**src/rtl/qspi_seq_pkg.sv**
```systemverilog
// Shared definitions for the QSPI flash operation sequencer.
// Holds flash opcodes, the operation-type and FSM state encodings, flag status
// register bit positions and the operation validation rule.
package qspi_seq_pkg;

    // Flash opcodes issued through the shift engine
    localparam logic [7:0] CmdWren = 8'h06;
    localparam logic [7:0] CmdPp   = 8'h02;
    localparam logic [7:0] CmdSe   = 8'hD8;
    localparam logic [7:0] CmdBe   = 8'hC7;
    localparam logic [7:0] CmdRfsr = 8'h70;

    // Flag status register bit positions
    localparam int unsigned FsrReady    = 7;
    localparam int unsigned FsrEraseErr = 5;
    localparam int unsigned FsrProgErr  = 4;

    typedef enum logic [1:0] {
        OpPp   = 2'd0,
        OpSe   = 2'd1,
        OpBe   = 2'd2,
        OpRsvd = 2'd3
    } op_type_e;

    typedef enum logic [3:0] {
        StIdle,
        StWrenIssue,
        StWrenWait,
        StOpIssue,
        StOpWait,
        StGap,
        StPollIssue,
        StPollWait,
        StDone
    } state_e;

    // A page program must stay inside one 256-byte page and carry 1..256 bytes.
    function automatic logic op_is_invalid(logic [1:0] op_type, logic [7:0] page_off,
                                           logic [8:0] len);
        logic [9:0] end_off;
        end_off = {2'b00, page_off} + {1'b0, len};
        if (op_type == OpRsvd) begin
            return 1'b1;
        end
        if (op_type == OpPp) begin
            return (len == 9'd0) || (len > 9'd256) || (end_off > 10'd256);
        end
        return 1'b0;
    endfunction

endpackage

```
**src/rtl/qspi_poll_timer.sv**
```systemverilog
// Poll pacing for the flash operation sequencer.
// Ports:
//   clk_i, rst_ni  clock, asynchronous active-high reset
//   gap_run        high while the sequencer sits in its inter-poll gap
//   gap_done       high in the last of POLL_GAP gap cycles
//   poll_clear     zero the poll counter
//   poll_inc       count one issued status poll (saturating at 16 bits)
//   poll_at_limit  poll counter equals MAX_POLLS
module qspi_poll_timer #(
    parameter int unsigned POLL_GAP  = 8,
    parameter int unsigned MAX_POLLS = 65535
) (
    input  logic clk_i,
    input  logic rst_ni,
    input  logic gap_run,
    output logic gap_done,
    input  logic poll_clear,
    input  logic poll_inc,
    output logic poll_at_limit
);

    localparam int unsigned GapW = (POLL_GAP > 1) ? $clog2(POLL_GAP) : 1;

    logic [GapW-1:0] gap_cnt_q, gap_cnt_d;
    logic [15:0]     poll_cnt_q, poll_cnt_d;

    // The gap counter restarts whenever the sequencer leaves the gap state.
    always_comb begin
        gap_cnt_d = '0;
        gap_done  = 1'b0;
        if (gap_run) begin
            if (gap_cnt_q == GapW'(POLL_GAP - 1)) begin
                gap_done = 1'b1;
            end else begin
                gap_cnt_d = gap_cnt_q + 1'b1;
            end
        end
    end

    always_comb begin
        poll_cnt_d = poll_cnt_q;
        if (poll_clear) begin
            poll_cnt_d = '0;
        end else if (poll_inc && (poll_cnt_q != 16'hFFFF)) begin
            poll_cnt_d = poll_cnt_q + 16'd1;
        end
    end

    assign poll_at_limit = (poll_cnt_q == 16'(MAX_POLLS));

    always_ff @(posedge clk_i or posedge rst_ni) begin
        if (rst_ni) begin
            gap_cnt_q  <= '0;
            poll_cnt_q <= '0;
        end else begin
            gap_cnt_q  <= gap_cnt_d;
            poll_cnt_q <= poll_cnt_d;
        end
    end

endmodule

```
**src/rtl/qspi_flash_op_sequencer.sv**
```systemverilog
// Sequences page program / sector erase / bulk erase on the QSPI shift engine:
// WREN, the operation opcode, then RFSR polling until the flash reports ready.
// Ports:
//   clk_i, rst_ni           clock, asynchronous active-high reset
//   op_*                    operation request from the front end (valid/ready)
//   done_o, err_o, timeout_o one-cycle completion pulse with status
//   busy_o                  sequencer not idle
//   eng_*                   transaction request/response to the shift engine
module qspi_flash_op_sequencer
    import qspi_seq_pkg::*;
#(
    parameter int unsigned ADDR_W    = 24,
    parameter int unsigned POLL_GAP  = 8,
    parameter int unsigned MAX_POLLS = 65535
) (
    input  logic              clk_i,
    input  logic              rst_ni,
    input  logic              op_valid_i,
    output logic              op_ready_o,
    input  logic [1:0]        op_type_i,
    input  logic [ADDR_W-1:0] op_addr_i,
    input  logic [8:0]        op_len_i,
    output logic              done_o,
    output logic              err_o,
    output logic              timeout_o,
    output logic              busy_o,
    output logic              eng_valid_o,
    input  logic              eng_ready_i,
    output logic [7:0]        eng_cmd_o,
    output logic              eng_has_addr_o,
    output logic [ADDR_W-1:0] eng_addr_o,
    output logic [8:0]        eng_len_o,
    output logic              eng_dir_o,
    input  logic              eng_done_i,
    input  logic [7:0]        eng_rdata_i
);

    state_e            state_q, state_d;
    op_type_e          op_type_q, op_type_d;
    logic [ADDR_W-1:0] op_addr_q, op_addr_d;
    logic [8:0]        op_len_q, op_len_d;
    logic              err_q, err_d;
    logic              timeout_q, timeout_d;

    logic gap_done, poll_clear, poll_inc, poll_at_limit;
    logic reject;

    assign reject = op_is_invalid(op_type_i, op_addr_i[7:0], op_len_i);

    qspi_poll_timer #(
        .POLL_GAP  (POLL_GAP),
        .MAX_POLLS (MAX_POLLS)
    ) u_poll_timer (
        .clk_i         (clk_i),
        .rst_ni        (rst_ni),
        .gap_run       (state_q == StGap),
        .gap_done      (gap_done),
        .poll_clear    (poll_clear),
        .poll_inc      (poll_inc),
        .poll_at_limit (poll_at_limit)
    );

    always_comb begin
        state_d        = state_q;
        op_type_d      = op_type_q;
        op_addr_d      = op_addr_q;
        op_len_d       = op_len_q;
        err_d          = err_q;
        timeout_d      = timeout_q;
        poll_clear     = 1'b0;
        poll_inc       = 1'b0;
        op_ready_o     = 1'b0;
        done_o         = 1'b0;
        err_o          = 1'b0;
        timeout_o      = 1'b0;
        busy_o         = (state_q != StIdle);
        eng_valid_o    = 1'b0;
        eng_cmd_o      = 8'h00;
        eng_has_addr_o = 1'b0;
        eng_addr_o     = '0;
        eng_len_o      = 9'd0;
        eng_dir_o      = 1'b0;

        unique case (state_q)
            StIdle: begin
                op_ready_o = 1'b1;
                if (op_valid_i) begin
                    op_type_d = op_type_e'(op_type_i);
                    op_addr_d = op_addr_i;
                    op_len_d  = op_len_i;
                    err_d     = reject;
                    timeout_d = 1'b0;
                    state_d   = reject ? StDone : StWrenIssue;
                end
            end
            StWrenIssue: begin
                eng_valid_o = 1'b1;
                eng_cmd_o   = CmdWren;
                if (eng_ready_i) state_d = StWrenWait;
            end
            StWrenWait: begin
                if (eng_done_i) state_d = StOpIssue;
            end
            StOpIssue: begin
                eng_valid_o = 1'b1;
                unique case (op_type_q)
                    OpPp: begin
                        eng_cmd_o      = CmdPp;
                        eng_has_addr_o = 1'b1;
                        eng_addr_o     = op_addr_q;
                        eng_len_o      = op_len_q;
                    end
                    OpSe: begin
                        eng_cmd_o      = CmdSe;
                        eng_has_addr_o = 1'b1;
                        eng_addr_o     = op_addr_q;
                    end
                    default: begin
                        eng_cmd_o = CmdBe;
                    end
                endcase
                if (eng_ready_i) state_d = StOpWait;
            end
            StOpWait: begin
                if (eng_done_i) begin
                    poll_clear = 1'b1;
                    state_d    = StGap;
                end
            end
            StGap: begin
                if (gap_done) state_d = StPollIssue;
            end
            StPollIssue: begin
                eng_valid_o = 1'b1;
                eng_cmd_o   = CmdRfsr;
                eng_len_o   = 9'd1;
                eng_dir_o   = 1'b1;
                if (eng_ready_i) begin
                    poll_inc = 1'b1;
                    state_d  = StPollWait;
                end
            end
            StPollWait: begin
                if (eng_done_i) begin
                    // Ready takes precedence over the poll limit on the final poll.
                    if (eng_rdata_i[FsrReady]) begin
                        err_d   = eng_rdata_i[FsrProgErr] | eng_rdata_i[FsrEraseErr];
                        state_d = StDone;
                    end else if (poll_at_limit) begin
                        err_d     = 1'b1;
                        timeout_d = 1'b1;
                        state_d   = StDone;
                    end else begin
                        state_d = StGap;
                    end
                end
            end
            StDone: begin
                done_o    = 1'b1;
                err_o     = err_q;
                timeout_o = timeout_q;
                state_d   = StIdle;
            end
            default: begin
                state_d = StIdle;
            end
        endcase
    end

    always_ff @(posedge clk_i or posedge rst_ni) begin
        if (rst_ni) begin
            state_q   <= StIdle;
            op_type_q <= OpPp;
            op_addr_q <= '0;
            op_len_q  <= '0;
            err_q     <= 1'b0;
            timeout_q <= 1'b0;
        end else begin
            state_q   <= state_d;
            op_type_q <= op_type_d;
            op_addr_q <= op_addr_d;
            op_len_q  <= op_len_d;
            err_q     <= err_d;
            timeout_q <= timeout_d;
        end
    end

endmodule

```
**config.mk**
```make
export PLATFORM = ihp-sg13g2
export DESIGN_NAME = qspi_flash_op_sequencer
export DESIGN_NICKNAME = d
export VERILOG_FILES = /design/src/rtl/qspi_seq_pkg.sv /design/src/rtl/qspi_poll_timer.sv /design/src/rtl/qspi_flash_op_sequencer.sv
export SDC_FILE = /design/constraint.sdc
export NUM_CORES = 1
export LEC_CHECK = 0
export ABC_CLOCK_PERIOD_IN_PS = 2000
export BUFFER_PORTS_ARGS = -buffer_cell sg13g2_buf_2
export CAP_MARGIN = 15
export CORE_AREA = 30 30 139 142
export CTS_BUF_LIST = sg13g2_buf_16
export DETAILED_ROUTE_END_ITERATION = 6
export DIE_AREA = 0 0 169 172
export GPL_TIMING_DRIVEN = 1
export PLACE_DENSITY = 0.82
export SLEW_MARGIN = 20
export SYNTH_ARGS = -nofsm -noshare
export SYNTH_HDL_FRONTEND = slang
export SYNTH_HIERARCHICAL = 1
export SYNTH_SLANG_ARGS = --single-unit
```
**constraint.sdc**
```tcl
create_clock -name clk_i -period 2 [get_ports clk_i]
set_input_delay 0.2 -clock clk_i [delete_from_list [all_inputs] [get_ports clk_i]]
set_output_delay 0.2 -clock clk_i [all_outputs]
set_load 0.02 [all_outputs]
```
==> impl_metrics.env, run 1 <==
export IMPL_worst_slew_pin_slew_ns=0.390
export IMPL_drtAntennaViolNets=0
export IMPL_clk_pin_slew_ns=0.02
export IMPL_num_antenna_cells=0
export IMPL_ys_warnings_count=4
export IMPL_antenna_found_initial=0
export IMPL_num_rows=29
export IMPL_clk_latency_ns=0.21
export IMPL_wl_per_cell_um=28.2
export IMPL_setup_viol=0
export IMPL_hpwl_mm=11.4
export IMPL_fin_skew_ns=0.00478
export IMPL_routed_wl_mm=14.4
export IMPL_ir_worst_vdd_uv=7970
export IMPL_initial_core_util_pct=53.9
export IMPL_max_slew_margin_pct=84.4
export IMPL_dr_pass1_iters=4
export IMPL_path_class="reg2reg"
export IMPL_synthCells=383
export IMPL_cp_arrival_ns=1.90
export IMPL_power_leakage_nw=296
export IMPL_hold_start="op_addr_i[13]"
export IMPL_cts_tree="done"
export IMPL_endpoint_kind="flip-flop"
export IMPL_fin_tns_setup_ns=0
export IMPL_startpoint="state_q[3]"
export IMPL_nNetsFinal=557
export IMPL_taps=0
export IMPL_vias=3147
export IMPL_fin_crit_sh_pct=91.3
export IMPL_p_per_area_nw_per_um2=664
export IMPL_grt_pass1_vias=3129
export IMPL_cts_max_level=4
export IMPL_overflow=0
export IMPL_io_buffer_count=91
export IMPL_drt_drc_violations_left=0
export IMPL_cts_made_buffers=17
export IMPL_rsz0062_at_grt="no"
export IMPL_syn_area_um2=6400
export IMPL_drt_iter0_drc=198
export IMPL_cp_data_required_time_ns=2.08
export IMPL_max_freq_ghz=0.548
export IMPL_synth_largest_area_cell="dfrbpq_1"
export IMPL_ys_seq_area_share_pct=45.9
export IMPL_placed_cell_area_um2=7310
export IMPL_fanout_violations=1
export IMPL_cts_resized_gates=0
export IMPL_synth_top_area_share_pct=45.9
export IMPL_r2r_start="state_q[3]"
export IMPL_drt_vias_per_instance=6.16
export IMPL_clock_path_buffers=2
export IMPL_drv_cap=0
export IMPL_core_region_area_um2=11900
export IMPL_pin_count=97
export IMPL_die_area_um2=29100
export IMPL_die_width_um=169
export IMPL_failed_checks="max-fanout violations"
export IMPL_grt_pass1_wl_mm=21.7
export IMPL_grt_start_max_net_pins=17
export IMPL_start_kind="flip-flop"
export IMPL_syn_num_nets=431
export IMPL_synth_distinct_cells=36
export IMPL_ys_top_cells_by_area="dfrbpq_1 (46%), mux2_1 (12%), and2_1 (7.1%)"
export IMPL_drive_gt1_share_pct=24.9
export IMPL_area_delta_synth_final_pct=26.6
export IMPL_ys_seq_elements=60
export IMPL_design_area_um2=8110
export IMPL_ctsHoldBuffers=0
export IMPL_crit_fanout=8
export IMPL_min_delay_path_class="in2reg"
export IMPL_post_route_min_period_ns=1.83
export IMPL_dieHeight_um=172
export IMPL_cts_setup_buffers=0
export IMPL_final_hold_viol_count=0
export IMPL_outcome="complete, but fails checks"
export IMPL_grt_usage_pct=6.81
export IMPL_cts_sink_count=60
export IMPL_cts_root_buf="buf_16"
export IMPL_drv_slew=0
export IMPL_syn_area_per_cell_um2=16.7
export IMPL_finalWeightedCongestion=0.553
-- layer usage --
metal,vias to the layer above,wire length [µm],share of wire [%],track usage (%)
Metal2,1417,8200,57,18.6
Metal3,92,5730,40,9.60
Metal1,1638,-,-,-
Metal5,-,0,0,0
Metal4,0,497,3.4,0.189
-- synthesized netlist by cell type, drive strengths merged --
cell type	number
or3	2
and2	50
mux2	42
mux4	1
nand2	24
o21ai	15
and3	3
nor2b	8
or4	2
a21o	6
a21oi	18
a221oi	2
nand3b	4
and4	3
nand4	10
dfrbpq	60
a22oi	5
xnor2	5
nor4	12
nand2b	4
nand3	6
buf	15
nor2	39
or2	7
nor3	19
inv	16
xor2	5
-- cell usage in the layout (no fill, tap or decap), types with 5 or more instances in the layout --
cell      count
and2_1       49
nor3_1       19
nor4_1        6
buf_1        29
xnor2_1       5
nand4_1      10
dfrbpq_1     60
nand3_1       6
nor2b_1       7
xor2_1        5
inv_1        20
nor4_2        6
o21ai_1      15
a21oi_1      18
buf_16       17
mux2_1       41
a22oi_1       5
nand2_1      24
nor2_1       39
buf_2        92
-- layout make-up --
class,count,area [µm²]
Clock buffer,17,771
Clock inverter,4,21.8
Fill cell,569,3780
Inverter,16,87.1
Multi-Input combinational cell,292,3230
Sequential cell,60,2940
Timing Repair Buffer,122,1060
-- through the flow --
step / setup WS [ns] / total power, mW / instances / utilization (%) / hold WS [ns]
after CTS: 0.0882 / 5.41 / 511 / 68.1 / 0.158
final: 0.174 / 5.38 / 511 / 68.2 / 0.178
after global routing: 0.0272 / 5.60 / 511 / 68.2 / 0.164
after floorplan: 0.318 / 3.31 / 383 / - / 0.259
after detailed placement: 0.240 / 3.72 / 490 / 61.5 / 0.277
after global placement: 0.281 / 3.67 / 490 / 61.5 / 0.272
-- cells by family after synthesis --
family / Yosys count / synth area share (%)
AO/OA/AOI/OAI: 46 / 7.25
XOR/XNOR: 10 / 2.27
buffers and inverters: 31 / 3.80
flip-flops: 60 / 45.9
multiplexers: 43 / 12.5
AND/OR/NAND/NOR: 193 / 28.3
-- state kept, by name, indices dropped and copies added, names as in the netlist --
signal	count
op_addr_q	24
u_poll_timer/gap_cnt_q	3
state_q	4
err_q	1
op_type_q	2
timeout_q	1
op_len_q	9
u_poll_timer/poll_cnt_q	16
-- worst max-delay path: stages (launching register included) --
cell and delay (ns):
dfrbpq_1 0.25, nor2_1 0.13, nand3_1 0.15, inv_1 0.07, and2_1 0.12, nand4_1 0.36
nor4_1 0.41, nor2_1 0.10, nor3_1 0.11
-- power breakdown --
group	internal, mW	switching (mW)
combinational	0.624	0.646
sequential	2.26	0.192
clock	1.23	0.433
-- worst paths after layout --
check,endpoint,slack (ns),cells after the start
max in group asynchronous,op_addr_q[8],1.13,4
min in group asynchronous,u_poll_timer/poll_cnt_q[6],0.31,2
hold reg to reg,op_len_q[8],0.29,2
setup reg to reg,u_poll_timer/poll_cnt_q[14],0.17,8
hold / removal,op_addr_q[13],0.18,2
setup / recovery,u_poll_timer/poll_cnt_q[14],0.17,8
Power figures use the tool's default switching activity.
==> run 2: changes to the inputs <==
Settings changed: ABC_CLOCK_PERIOD_IN_PS 2000 to 1460, CORE_AREA 30 30 139 142 to 30 30 146 149, DIE_AREA 0 0 169 172 to 0 0 176 179, GPL_TIMING_DRIVEN 1 to 0, PLACE_DENSITY 0.82 to 0.76.
Clock period 2 ns to 1.46 ns, I/O delays scaled along.
==> impl_metrics.env, run 2 (synthesized netlist as in run 1, its figures left out) <==
export IMPL_dieHeight_um=179
export IMPL_drive_gt1_share_pct=33.4
export IMPL_hpwl_mm=12.3
export IMPL_path_class="reg2reg"
export IMPL_finalWeightedCongestion=0.545
export IMPL_final_hold_viol_count=0
export IMPL_crit_fanout=3
export IMPL_drt_vias_per_instance=6.27
export IMPL_clk_latency_ns=0.21
export IMPL_cp_depth=12
export IMPL_taps=0
export IMPL_drt_drc_violations_left=0
export IMPL_top_register="op_addr_q"
export IMPL_cts_made_buffers=17
export IMPL_reg2regPathDepth=12
export IMPL_ir_worst_vdd_uv=20000
export IMPL_clk_pin_slew_ns=0.02
export IMPL_fin_tns_setup_ns=-4.25
export IMPL_cts_root_buf="buf_16"
export IMPL_p_per_area_nw_per_um2=871
export IMPL_initial_core_util_pct=47.2
export IMPL_largest_reg_flops=24
export IMPL_nNetsFinal=624
export IMPL_max_slew_margin_pct=89.2
export IMPL_drv_cap=0
export IMPL_cts_max_level=4
export IMPL_finalCoreUtilization_pct=70.4
export IMPL_dr_pass1_iters=4
export IMPL_crit_slowest_cell="or4_2"
export IMPL_grt_pass1_vias=3570
export IMPL_grt_pass1_wl_mm=25.8
export IMPL_routed_wl_mm=18.1
export IMPL_area_delta_synth_final_pct=49.1
export IMPL_grt_start_max_net_pins=17
export IMPL_wl_per_cell_um=30.7
export IMPL_start_kind="flip-flop"
export IMPL_timing_final_ws_setup_ns=-0.200
export IMPL_r2r_start="state_q[0]"
export IMPL_grt_usage_pct=7.39
export IMPL_cp_data_required_time_ns=1.55
export IMPL_min_delay_path_class="in2reg"
export IMPL_fin_skew_ns=0.00858
export IMPL_rsz0062_at_grt="yes"
export IMPL_fin_crit_sh_pct=114
export IMPL_core_region_area_um2=13600
export IMPL_r2r_setup_slack_ns=-0.20
export IMPL_dp_slack_ns=-0.390
export IMPL_die_area_um2=31500
export IMPL_fanout_violations=1
export IMPL_r2r_end="u_poll_timer/poll_cnt_q[13]"
export IMPL_overflow=0
export IMPL_final_common_cell="buf_2"
export IMPL_power_leakage_nw=348
export IMPL_cpPeakStageDelay_ns=0.27
export IMPL_cts_sink_count=60
export IMPL_reg_top3="op_addr_q x24, u_poll_timer/poll_cnt_q x16, op_len_q x9"
export IMPL_num_rows=31
export IMPL_crit_end="u_poll_timer/poll_cnt_q[13]"
export IMPL_num_fill_cells=597
export IMPL_post_route_min_period_ns=1.66
export IMPL_die_width_um=176
export IMPL_failed_checks="max-fanout violations, negative setup slack"
export IMPL_clock_path_buffers=2
export IMPL_startpoint="state_q[0]"
export IMPL_pin_count=97
export IMPL_cp_top_family="simple AND/OR/NAND/NOR gates"
export IMPL_io_buffer_count=90
export IMPL_cts_tree="done"
export IMPL_num_antenna_cells=0
export IMPL_drv_slew=0
export IMPL_cp_arrival_ns=1.75
export IMPL_max_freq_ghz=0.602
export IMPL_outcome="complete, but fails checks"
export IMPL_setup_viol=47
export IMPL_drtAntennaViolNets=0
export IMPL_drt_iter0_drc=286
export IMPL_critPathBufInv=5
export IMPL_vias=3694
export IMPL_mostFrequentLayoutCells="buf_2 (82), buf_1 (66), dfrbpq_1 (50), and2_1 (48), mux2_1 (41)"
export IMPL_crit_chain="buf_1, nor2_2, nand3_1, buf_2, inv_2, and2_2, nand4_1, buf_2, buf_1, or4_2, o21ai_1, a21oi_1"
export IMPL_worst_slew_pin_slew_ns=0.270
export IMPL_endpoint_kind="flip-flop"
export IMPL_antenna_found_initial=0
## run 2: cell types whose count changed in the layout (fill, tap and decap cells not counted), moves of 8 or more
cell / previous run / this run
nor2_2: 0 / 9
buf_2: 92 / 82
nor3_2: 0 / 12
buf_8: 0 / 38
inv_1: 20 / 28
nor2_1: 39 / 30
nor3_1: 19 / 7
dfrbpq_2: 0 / 10
dfrbpq_1: 60 / 50
buf_1: 29 / 66
## run 2: how the worst min path moves through the flow
stage	startpoint	endpoint	slack, ns	cells past startpoint
6_report	op_addr_i[8]	op_addr_q[8]	0.13	2
5_1_grt	op_addr_i[14]	op_addr_q[14]	0.1	2
2_1_floorplan	u_poll_timer/gap_cnt_q[0]	u_poll_timer/gap_cnt_q[0]	0.26	1
3_3_place_gp	u_poll_timer/gap_cnt_q[0]	u_poll_timer/gap_cnt_q[0]	0.27	1
3_5_place_dp	op_len_q[8]	op_len_q[8]	0.28	2
4_1_cts	op_addr_i[8]	op_addr_q[8]	0.10	2
## run 2: what timing repair did
action | CTS | global route
setup buffers | 51 | 23
pin swaps | 14 | 30
gates resized for setup | 47 | 55
setup endpoints to repair | 78 | 58
hold buffers | 0 | 0
hold endpoints to repair | 0 | 0
## run 2: report_power, final
part | switching (mW) | total, mW | internal, mW
Clock | 0.672 | 2.38 | 1.71
Sequential | 0.261 | 3.37 | 3.11
Combinational | 1.15 | 2.57 | 1.42
## run 2: layer usage
metal / wire, µm / global-route usage [%]
Metal5: 0 / 0
Metal4: 1070 / 0.418
Metal3: 6810 / 10.1
Metal2: 10200 / 20.4
## run 2: final cells by class
cell class	count	area, µm²	share of cell area [%]
clock inverters	15	81.6	0.855
multi-input cells	292	3390	35.5
repair buffers	176	2060	21.5
inverters	16	92.5	0.969
flip-flops and latches	60	2960	31.0
plain buffers	13	200	2.09
clock buffers	17	771	8.08
## run 2: metrics by stage
| stage | instances | hold WS, ns | power, mW | cell area (µm²) |
|---|---|---|---|---|
| finish | 589 | 0.126 | 8.32 | 9550 |
| global route | 589 | 0.0962 | 8.66 | 9550 |
| CTS | 576 | 0.105 | 8.02 | 8940 |
| detailed placement | 495 | 0.275 | 5.25 | 7450 |
| global placement | 473 | 0.270 | 5.13 | 7290 |
| floorplan | 383 | 0.259 | 4.60 | 6470 |
==> run 3: changes to the inputs <==
Settings changed: RECOVER_POWER from default to 100.
==> impl_metrics.env, run 3 (synthesized netlist as in run 1, its figures left out) <==
export IMPL_core_region_area_um2=13600
export IMPL_hold_start="op_addr_i[8]"
export IMPL_drt_vias_per_instance=6.24
export IMPL_drv_cap=0
export IMPL_grt_start_max_net_pins=17
export IMPL_ir_worst_vdd_uv=20100
export IMPL_mostFrequentLayoutCells="buf_2 (81), buf_1 (67), dfrbpq_1 (50), and2_1 (48), mux2_1 (41)"
export IMPL_r2r_setup_slack_ns=-0.20
export IMPL_die_area_um2=31500
export IMPL_num_rows=31
export IMPL_setup_viol=47
export IMPL_p_per_area_nw_per_um2=871
export IMPL_outcome="complete, but fails checks"
export IMPL_post_route_min_period_ns=1.66
export IMPL_reg2regPathDepth=12
export IMPL_cp_data_required_time_ns=1.56
export IMPL_r2r_end="u_poll_timer/poll_cnt_q[13]"
export IMPL_finalCoreUtilization_pct=70.4
export IMPL_power_total_mw=8.32
export IMPL_min_to="op_addr_q[8]"
export IMPL_drt_drc_violations_left=0
export IMPL_startpoint="state_q[0]"
export IMPL_cts_made_buffers=17
export IMPL_use_metal2_pct=20.4
export IMPL_dp_cells=495
export IMPL_cts_sink_count=60
export IMPL_grtUsagemetal4_pct=0.418
export IMPL_cpPeakStageDelay_ns=0.27
export IMPL_wl_per_cell_um=30.7
export IMPL_vias=3674
export IMPL_r2r_start="state_q[0]"
export IMPL_top_register="op_addr_q"
export IMPL_fanout_violations=1
export IMPL_crit_chain="buf_1, nor2_2, nand3_1, buf_2, inv_2, and2_2, nand4_1, buf_2, buf_1, or4_2, o21ai_1, a21oi_1"
export IMPL_whs_path_depth=2
export IMPL_routed_wl_mm=18.1
export IMPL_grt_pass1_wl_mm=25.8
export IMPL_max_slew_margin_pct=89.2
export IMPL_max_freq_ghz=0.602
export IMPL_start_kind="flip-flop"
export IMPL_overflow=0
export IMPL_grt_busiest_layer="Metal2"
export IMPL_largest_reg_flops=24
export IMPL_cts_max_level=4
export IMPL_path_class="reg2reg"
export IMPL_cp_arrival_ns=1.76
export IMPL_timing_hold_ws_ns=0.125
export IMPL_nNetsFinal=624
export IMPL_dr_pass1_iters=4
export IMPL_cp_top_family="simple AND/OR/NAND/NOR gates"
export IMPL_antenna_found_initial=0
export IMPL_taps=0
export IMPL_fin_crit_sh_pct=114
export IMPL_critPathBufInv=5
export IMPL_reg_top3="op_addr_q x24, u_poll_timer/poll_cnt_q x16, op_len_q x9"
export IMPL_fin_skew_ns=0.00935
export IMPL_drt_iter0_drc=308
export IMPL_drv_slew=0
export IMPL_rsz0062_at_grt="yes"
export IMPL_dieHeight_um=179
export IMPL_cts_tree="done"
export IMPL_io_buffer_count=90
export IMPL_final_cells=589
export IMPL_endpoint_kind="flip-flop"
export IMPL_num_antenna_cells=0
export IMPL_finalWeightedCongestion=0.545
export IMPL_final_hold_viol_count=0
export IMPL_dp_slack_ns=-0.390
export IMPL_drive_gt1_share_pct=33.3
export IMPL_num_fill_cells=596
export IMPL_die_width_um=176
export IMPL_final_common_cell="buf_2"
export IMPL_grt_pass1_vias=3570
export IMPL_timing_final_ws_setup_ns=-0.202
export IMPL_clk_latency_ns=0.21
export IMPL_pin_count=97
export IMPL_clock_path_buffers=2
export IMPL_initial_core_util_pct=47.2
export IMPL_hpwl_mm=12.3
export IMPL_worst_slew_pin_slew_ns=0.270
export IMPL_area_delta_synth_final_pct=49.1
export IMPL_clk_pin_slew_ns=0.02
export IMPL_cts_root_buf="buf_16"
export IMPL_global_route_usage_metal3_pct=10.1
export IMPL_crit_fanout=3
export IMPL_drtAntennaViolNets=0
export IMPL_failed_checks="max-fanout violations, negative setup slack"
export IMPL_min_delay_path_class="in2reg"
export IMPL_grt_usage_pct=7.39
export IMPL_crit_slowest_cell="or4_2"
export IMPL_power_leakage_nw=348
-- run 3: changes by cell type in the layout (fill, tap and decap cells not counted) --
cell   change
buf_1      +1
buf_2      -1
-- run 3: cell type report --
type                    count  area [µm²]  area share, %
multi-input cells         292        3390           35.5
flip-flops and latches     60        2960           31.0
repair buffers            176        2050           21.5
clock buffers              17         771           8.08
plain buffers              13         200           2.09
inverters                  16        92.5          0.969
clock inverters            15        81.6          0.855
-- run 3: worst max path at each step --
| stage | to | slack [ns] | depth (start not counted) |
|---|---|---|---|
| floorplan | err_q | -0.02 | 9 |
| global placement | err_q | -0.38 | 9 |
| detailed placement | state_q[2] | -0.39 | 12 |
| CTS | state_q[2] | -0.07 | 12 |
| global route | u_poll_timer/poll_cnt_q[13] | -0.29 | 12 |
| finish | u_poll_timer/poll_cnt_q[13] | -0.20 | 12 |
-- run 3: timing repair --
action | 4_1_cts | 5_1_grt
gates resized for setup | 47 | 55
hold buffers | 0 | 0
endpoints found under the setup margin | 78 | 58
setup buffers | 51 | 23
pin swaps | 14 | 30
cloned | 0 | 0
-- run 3: power breakdown --
group	internal, mW	total, mW	switching (mW)
Clock	1.71	2.38	0.674
Sequential	3.11	3.37	0.265
Combinational	1.42	2.56	1.15
Total	6.23	8.32	2.09
-- run 3: metrics by stage --
step / instance area, µm² / TNS [ns]
after global placement: 7290 / -4.54
final: 9550 / -4.31
after CTS: 8940 / -0.231
after floorplan: 6470 / -0.0493
after global routing: 9550 / -8.63
after detailed placement: 7450 / -11.21
-- run 3: worst register-to-register path: stages (launching register included) --
cell and delay (ns):
dfrbpq_2 0.20, buf_1 0.09, nor2_2 0.06, nand3_1 0.10
buf_2 0.10, inv_2 0.03, and2_2 0.10, nand4_1 0.16
buf_2 0.15, buf_1 0.10, or4_2 0.27, o21ai_1 0.11
a21oi_1 0.08
-- run 3: per-layer routing --
layer   vias up  routed length, µm
Metal1     1793                  -
Metal5        -                  0
Metal4        0               1120
Metal2     1707              10200
Metal3      174               6790
